`config.mk`:
```
export PLATFORM = ihp-sg13g2
export DESIGN_NAME = time_setter_flat
export DESIGN_NICKNAME = d
export VERILOG_FILES = /design/src/rtl/time_setter_if.sv /design/src/rtl/time_setter.sv /design/src/flat_wrapper.sv
export SDC_FILE = /design/constraint.sdc
export NUM_CORES = 1
export LEC_CHECK = 0
export ABC_AREA = 1
export BUFFER_PORTS_ARGS = -buffer_cell sg13g2_buf_2
export CAP_MARGIN = 20
export CORE_MARGIN = 17
export CORE_UTILIZATION = 45
export CTS_CLUSTER_DIAMETER = 60
export DETAILED_ROUTE_END_ITERATION = 12
export GPL_ROUTABILITY_DRIVEN = 0
export GPL_TIMING_DRIVEN = 0
export MAX_ROUTING_LAYER = Metal4
export PLACE_DENSITY_LB_ADDON = 0.15
export SLEW_MARGIN = 30
export SYNTH_ARGS = -nofsm -noshare
export SYNTH_HDL_FRONTEND = slang
export SYNTH_SLANG_ARGS = --single-unit
```
`constraint.sdc`:
```
create_clock -name clock -period 4.14 [get_ports clock]
set_input_delay 0.414 -clock clock [delete_from_list [all_inputs] [get_ports clock]]
set_output_delay 0.414 -clock clock [all_outputs]
set_load 0.02 [all_outputs]
```
`src/rtl/time_setter_if.sv`:
```
// time_setter_if: raw buttons and busy in, BCD preset digits, cursor and commit strobe out.
interface time_setter_if;
    logic       btnSel, btnUp, btnDown, btnLoad, busy;
    logic [3:0] setHour10, setHour1, setMinute10, setMinute1, setSecond10, setSecond1;
    logic       write;
    logic [2:0] cursor;
    logic       editing;
    modport master (
        output btnSel, btnUp, btnDown, btnLoad, busy,
        input  setHour10, setHour1, setMinute10, setMinute1, setSecond10, setSecond1,
        input  write, cursor, editing
    );
    modport slave (
        input  btnSel, btnUp, btnDown, btnLoad, busy,
        output setHour10, setHour1, setMinute10, setMinute1, setSecond10, setSecond1,
        output write, cursor, editing
    );
endinterface

```
`src/rtl/time_setter.sv`:
```
// time_setter: debounced push-button editor for HH:MM:SS preset digits with a one-cycle commit strobe.
module time_setter #(
    parameter int DEBOUNCE_CNT = 20000
) (
    input logic          clock,
    input logic          reset,
    time_setter_if.slave ts
);
    localparam int CW = $clog2(DEBOUNCE_CNT + 1);
    typedef enum logic [1:0] {IDLE, EDIT, LOAD} state_t;
    state_t        st;
    logic [3:0]    raw, s1, s2, deb, press;
    logic [CW-1:0] cnt [4];
    logic [3:0]    cur, mx, nv;
    logic          ld, sel, up, dn;
    assign raw = {ts.btnLoad, ts.btnDown, ts.btnUp, ts.btnSel};
    always_ff @(posedge clock) begin
        if (reset) begin
            s1    <= '0;
            s2    <= '0;
            deb   <= '0;
            press <= '0;
            for (int i = 0; i < 4; i++) cnt[i] <= '0;
        end else begin
            s1 <= raw;
            s2 <= s1;
            for (int i = 0; i < 4; i++) begin
                press[i] <= 1'b0;
                if (s2[i] == deb[i]) cnt[i] <= '0;
                else if (cnt[i] == CW'(DEBOUNCE_CNT - 1)) begin
                    cnt[i]   <= '0;
                    deb[i]   <= s2[i];
                    press[i] <= s2[i];
                end else cnt[i] <= cnt[i] + 1'b1;
            end
        end
    end
    // one action per cycle: Load > Sel > Up > Down
    assign ld  = press[3];
    assign sel = press[0] & ~ld;
    assign up  = press[1] & ~press[0] & ~ld;
    assign dn  = press[2] & ~press[1] & ~press[0] & ~ld;
    always_comb begin
        cur = ts.cursor == 3'd0 ? ts.setHour10 : ts.cursor == 3'd1 ? ts.setHour1 :
              ts.cursor == 3'd2 ? ts.setMinute10 : ts.cursor == 3'd3 ? ts.setMinute1 :
              ts.cursor == 3'd4 ? ts.setSecond10 : ts.setSecond1;
        mx  = ts.cursor == 3'd0 ? 4'd2 : ts.cursor == 3'd1 ? (ts.setHour10 == 4'd2 ? 4'd3 : 4'd9) :
              (ts.cursor == 3'd2 || ts.cursor == 3'd4) ? 4'd5 : 4'd9;
        nv  = up ? (cur == mx ? 4'd0 : cur + 4'd1) : (cur == 4'd0 ? mx : cur - 4'd1);
    end
    always_ff @(posedge clock) begin
        if (reset) begin
            st             <= IDLE;
            ts.write       <= 1'b0;
            ts.editing     <= 1'b0;
            ts.cursor      <= '0;
            ts.setHour10   <= '0;
            ts.setHour1    <= '0;
            ts.setMinute10 <= '0;
            ts.setMinute1  <= '0;
            ts.setSecond10 <= '0;
            ts.setSecond1  <= '0;
        end else begin
            ts.write <= 1'b0;
            case (st)
                IDLE: begin
                    if (!ts.busy && ld) begin
                        st       <= LOAD;
                        ts.write <= 1'b1;
                    end else if (!ts.busy && sel) begin
                        st         <= EDIT;
                        ts.editing <= 1'b1;
                        ts.cursor  <= '0;
                    end
                end
                EDIT: begin
                    // busy aborts the edit without committing
                    if (ts.busy || ld) begin
                        st         <= ts.busy ? IDLE : LOAD;
                        ts.write   <= ~ts.busy;
                        ts.editing <= 1'b0;
                        ts.cursor  <= '0;
                    end else if (sel) ts.cursor <= ts.cursor == 3'd5 ? 3'd0 : ts.cursor + 3'd1;
                    else if (up || dn) begin
                        case (ts.cursor)
                            3'd0: begin
                                ts.setHour10 <= nv;
                                if (nv == 4'd2 && ts.setHour1 > 4'd3) ts.setHour1 <= 4'd3;
                            end
                            3'd1:    ts.setHour1    <= nv;
                            3'd2:    ts.setMinute10 <= nv;
                            3'd3:    ts.setMinute1  <= nv;
                            3'd4:    ts.setSecond10 <= nv;
                            default: ts.setSecond1  <= nv;
                        endcase
                    end
                end
                default: st <= IDLE;
            endcase
        end
    end
endmodule

```
`src/flat_wrapper.sv`:
```
// flat-port wrapper written by rule: the top's interface ports become plain ports
module time_setter_flat 
#(
    parameter int DEBOUNCE_CNT = 20000
)
  (clock, reset, ts_btnSel, ts_btnUp, ts_btnDown, ts_btnLoad, ts_busy, ts_setHour10, ts_setHour1, ts_setMinute10, ts_setMinute1, ts_setSecond10, ts_setSecond1, ts_write, ts_cursor, ts_editing);
  time_setter_if ts_i ();
  input logic clock;
  input logic reset;
  input wire logic [$bits(ts_i.btnSel)-1:0] ts_btnSel;
  input wire logic [$bits(ts_i.btnUp)-1:0] ts_btnUp;
  input wire logic [$bits(ts_i.btnDown)-1:0] ts_btnDown;
  input wire logic [$bits(ts_i.btnLoad)-1:0] ts_btnLoad;
  input wire logic [$bits(ts_i.busy)-1:0] ts_busy;
  output wire logic [$bits(ts_i.setHour10)-1:0] ts_setHour10;
  output wire logic [$bits(ts_i.setHour1)-1:0] ts_setHour1;
  output wire logic [$bits(ts_i.setMinute10)-1:0] ts_setMinute10;
  output wire logic [$bits(ts_i.setMinute1)-1:0] ts_setMinute1;
  output wire logic [$bits(ts_i.setSecond10)-1:0] ts_setSecond10;
  output wire logic [$bits(ts_i.setSecond1)-1:0] ts_setSecond1;
  output wire logic [$bits(ts_i.write)-1:0] ts_write;
  output wire logic [$bits(ts_i.cursor)-1:0] ts_cursor;
  output wire logic [$bits(ts_i.editing)-1:0] ts_editing;
  assign ts_i.btnSel = ts_btnSel;
  assign ts_i.btnUp = ts_btnUp;
  assign ts_i.btnDown = ts_btnDown;
  assign ts_i.btnLoad = ts_btnLoad;
  assign ts_i.busy = ts_busy;
  assign ts_setHour10 = ts_i.setHour10;
  assign ts_setHour1 = ts_i.setHour1;
  assign ts_setMinute10 = ts_i.setMinute10;
  assign ts_setMinute1 = ts_i.setMinute1;
  assign ts_setSecond10 = ts_i.setSecond10;
  assign ts_setSecond1 = ts_i.setSecond1;
  assign ts_write = ts_i.write;
  assign ts_cursor = ts_i.cursor;
  assign ts_editing = ts_i.editing;
  time_setter #(.DEBOUNCE_CNT(DEBOUNCE_CNT)) u_core (.clock(clock), .reset(reset), .ts(ts_i));
endmodule
```
==> results.sh <==
export IMPL_status="complete, but fails checks"
export IMPL_violations="max-fanout violations"
export IMPL_synthesis_area_um2=9640
export IMPL_combPwrFrac_pct=1.3
export IMPL_ys_seq_elements=107
export IMPL_cts_hold_buf=0
export IMPL_areaGrowthSynthToFinish_pct=20.1
export IMPL_cp_top_family="simple AND/OR/NAND/NOR gates"
export IMPL_cp_slowest_cell="dfrbpq_1"
export IMPL_final_nets=798
export IMPL_min_path_cells=1
export IMPL_n_tap_cell=0
export IMPL_grt_pass1_wl_um=25000
export IMPL_dr_first_iter_drc_count=250
export IMPL_cts_num_sinks=107
export IMPL_max_slew_margin_pct=81.7
export IMPL_antenna_found_initial=0
export IMPL_cts_resized=0
export IMPL_holdWs_ps=258
export IMPL_synth_top_area_cell="dfrbpq_1"
export IMPL_synth_yosys_seq_area_share_pct=54.4
export IMPL_clkPwrFrac_pct=37.7
export IMPL_grt_pass1_vias=4138
export IMPL_powerDensity_nw_per_um2=199
export IMPL_drive_above_1_share_pct=15.9
export IMPL_p_switching_mw=0.309
export IMPL_cts_buffer_depth=2
export IMPL_crit_chain="buf_16 -> buf_1 -> inv_2 -> o21ai_1 -> nand3_1 -> nand2_1 -> nand2_2 -> nor2_2 -> nand2b_2 -> nor2_2 -> a21oi_2 -> o21ai_1 -> buf_2 -> nand3_1 -> nand2_2 -> nand2_2 -> nand2b_2 -> nor2b_2"
export IMPL_cap_violations=0
export IMPL_crit_arrival_ps=2440
export IMPL_crit_type="flop to flop"
export IMPL_track_usage_pct=9.06
export IMPL_cts_reportedPaths_clkPinSlew_ps=30
export IMPL_avgSynthCellArea_um2=15.5
export IMPL_instances_no_fill=794
export IMPL_p_leak_nw=636
export IMPL_synth_cells=621
export IMPL_switching_share_pct=13.4
export IMPL_place_inst=772
export IMPL_numCtsBuffers=17
export IMPL_yosysWarnings=1
export IMPL_ys_flop_type="dfrbpq_1"
export IMPL_hpwl_um=11800
export IMPL_grt_overflow=0
export IMPL_grt_max_degree=17
export IMPL_die_w_um=180
export IMPL_r2r_slack_ps=1880
export IMPL_tns_ps=0
export IMPL_crit_cells=18
export IMPL_routed_wl_um=15300
export IMPL_vias=4209
export IMPL_worstPathRequired_ps=4320
export IMPL_cp_slowest_stage_delay_ps=270
export IMPL_cts_tree="built"
export IMPL_cp_end_kind="flop"
export IMPL_start_kind="flop"
export IMPL_fmax_mhz=443
export IMPL_synthDominantCellAreaShare_pct=54.4
export IMPL_diodes=0
export IMPL_drv_fanout=1
export IMPL_ir_drop_v=0.00244
export IMPL_finClkSkew_ps=10.1
export IMPL_avgViaCountPerCell=5.30
export IMPL_crit_fanout=8
export IMPL_crit_buf_inv=4
export IMPL_drc=0
export IMPL_dieHeight_um=180
export IMPL_pin_count=36
export IMPL_rr_startpoint="u_core.ts.cursor[0]"
export IMPL_cpMostUsedCell="nand2_2"
export IMPL_worst_r2r_endpoint="u_core.ts.setHour1[2]"
export IMPL_min_path_type="flop to flop"
export IMPL_clk_latency_ps=300
export IMPL_rsz0062_at_grt="false"
export IMPL_netlist_cell_type_count=32
export IMPL_coreArea_um2=21000
export IMPL_hp_start="u_core.s1[1]"
export IMPL_first_pass_iters=4
export IMPL_fp_dieArea_um2=32500
export IMPL_power_internal_mw=1.99
export IMPL_antenna_left=0
export IMPL_rr_worst_depth=18
export IMPL_pwr_share_seq_pct=61.0
export IMPL_holdPathEnd="u_core.s2[1]"
export IMPL_tightest_slew_ps=459
export IMPL_period_minus_slack_ps=2260
export IMPL_final_setup_viol_count=0
export IMPL_start_util_pct=46.0
export IMPL_portBuffers=35
export IMPL_rows=38
export IMPL_cts_setup_buffers=0
export IMPL_finalHoldViolations=0
export IMPL_htree_levels=4
export IMPL_ctsRootBufferMaster="buf_8"
export IMPL_synthTopCellsByArea="dfrbpq_1, nor2_1, nand2_1"
export IMPL_slew_viol_final=0
export IMPL_finalPower_mw=2.30
export IMPL_wire_per_inst_um=19.3
export IMPL_fin_crit_sh_pct=54.6
cell usage in the layout (no fill, tap or decap), drive strengths merged:
| cell type | n |
|---|---|
| nor2 | 102 |
| a21o | 2 |
| nand2b | 4 |
| nor2b | 26 |
| o21ai | 33 |
| nor3 | 59 |
| a22oi | 4 |
| nand2 | 94 |
| and3 | 1 |
| buf | 79 |
| nand4 | 4 |
| dfrbpq | 107 |
| tiehi | 107 |
| nand3b | 2 |
| nand3 | 26 |
| xnor2 | 4 |
| inv | 89 |
| a21oi | 41 |
| xor2 | 2 |
| nor4 | 8 |
metrics by stage:
step | utilization, % | area, µm² | setup slack, ps
final | 55.2 | 11600 | 1880
after global routing | 55.2 | 11600 | 1650
after CTS | 55.2 | 11600 | 1900
after detailed placement | 51.5 | 10800 | 1920
after global placement | 51.2 | 10700 | 2250
after floorplan | - | 10400 | 2430
per-layer routing:
layer / wire length, µm / share of wire [%] / track usage, % / up-vias
Metal4: 412 / 2.7 / 0 / 0
Metal2: 8620 / 56 / 17.1 / 1803
Metal5: 0 / 0 / - / -
Metal3: 6310 / 41 / 9.84 / 90
Metal1: - / - / - / 2316
flip-flops by register name, summed over array words and instances (netlist names):
register and flops:
u_core.ts.setSecond10 4, u_core.ts.setHour10 4, u_core.deb 4, u_core.ts.write 1, u_core.s2 4, u_core.press 4, u_core.ts.setMinute10 4, u_core.s1 4
u_core.ts.setMinute1 4, u_core.cnt 60, u_core.ts.editing 1, u_core.st 2, u_core.ts.setHour1 4, u_core.ts.setSecond1 4, u_core.ts.cursor 3
power groups by stage:
stage,Combinational (mW),Sequential (mW),Clock [mW]
after global placement,0.0262,1.42,0
after global routing,0.0345,1.40,0.930
after floorplan,0.0199,1.42,0
final,0.0295,1.41,0.868
after detailed placement,0.0285,1.42,0
after CTS,0.0285,1.40,0.893
worst max-delay path by stage:
stage,start,to,slack (ps)
2_1_floorplan,u_core.ts.cursor[2],u_core.ts.setHour1[2],2430
3_3_place_gp,u_core.ts.cursor[2],u_core.ts.setHour1[2],2250
6_report,u_core.ts.cursor[0],u_core.ts.setHour1[2],1880
5_1_grt,u_core.ts.cursor[0],u_core.ts.setHour1[2],1650
3_5_place_dp,u_core.ts.cursor[0],u_core.ts.setHour1[2],1920
4_1_cts,u_core.ts.cursor[0],u_core.ts.setHour1[2],1900
logic make-up (layout without fill, tap and decap cells):
| logic type | Yosys count | after routing | share of synthesized area, % |
|---|---|---|---|
| AOI/OAI and AO/OA | 80 | 80 | 7.79 |
| xor gates and xnor gates | 6 | 6 | 0.904 |
| buffers and inverters | 101 | 168 | 7.51 |
| DFF | 107 | 107 | 54.4 |
| other | 1 | 107 | 0.0753 |
| and+or+nand+nor | 326 | 326 | 29.3 |
synthesized netlist by cell type (4+ instances only):
| library cell | instances |
|---|---|
| inv_2 | 14 |
| nor4_1 | 8 |
| nor2b_1 | 16 |
| nand4_1 | 4 |
| nor3_1 | 58 |
| a21oi_1 | 39 |
| nand2_1 | 75 |
| o21ai_1 | 33 |
| inv_1 | 67 |
| nand2_2 | 19 |
| nor2_1 | 85 |
| xnor2_1 | 4 |
| dfrbpq_1 | 107 |
| nand3_1 | 26 |
| nor2b_2 | 10 |
| buf_1 | 12 |
| a22oi_1 | 4 |
| nor2_2 | 17 |
final cells by class:
| type | count | area, µm² |
|---|---|---|
| Tie cell | 107 | 777 |
| Inverter | 84 | 499 |
| Fill cell | 1195 | 9390 |
| Clock inverter | 5 | 27.2 |
| Multi-Input combinational cell | 412 | 3660 |
| Buffer | 17 | 225 |
| Sequential cell | 107 | 5240 |
| Clock buffer | 17 | 749 |
| Timing Repair Buffer | 45 | 390 |
(Power assumes the default switching activity.)
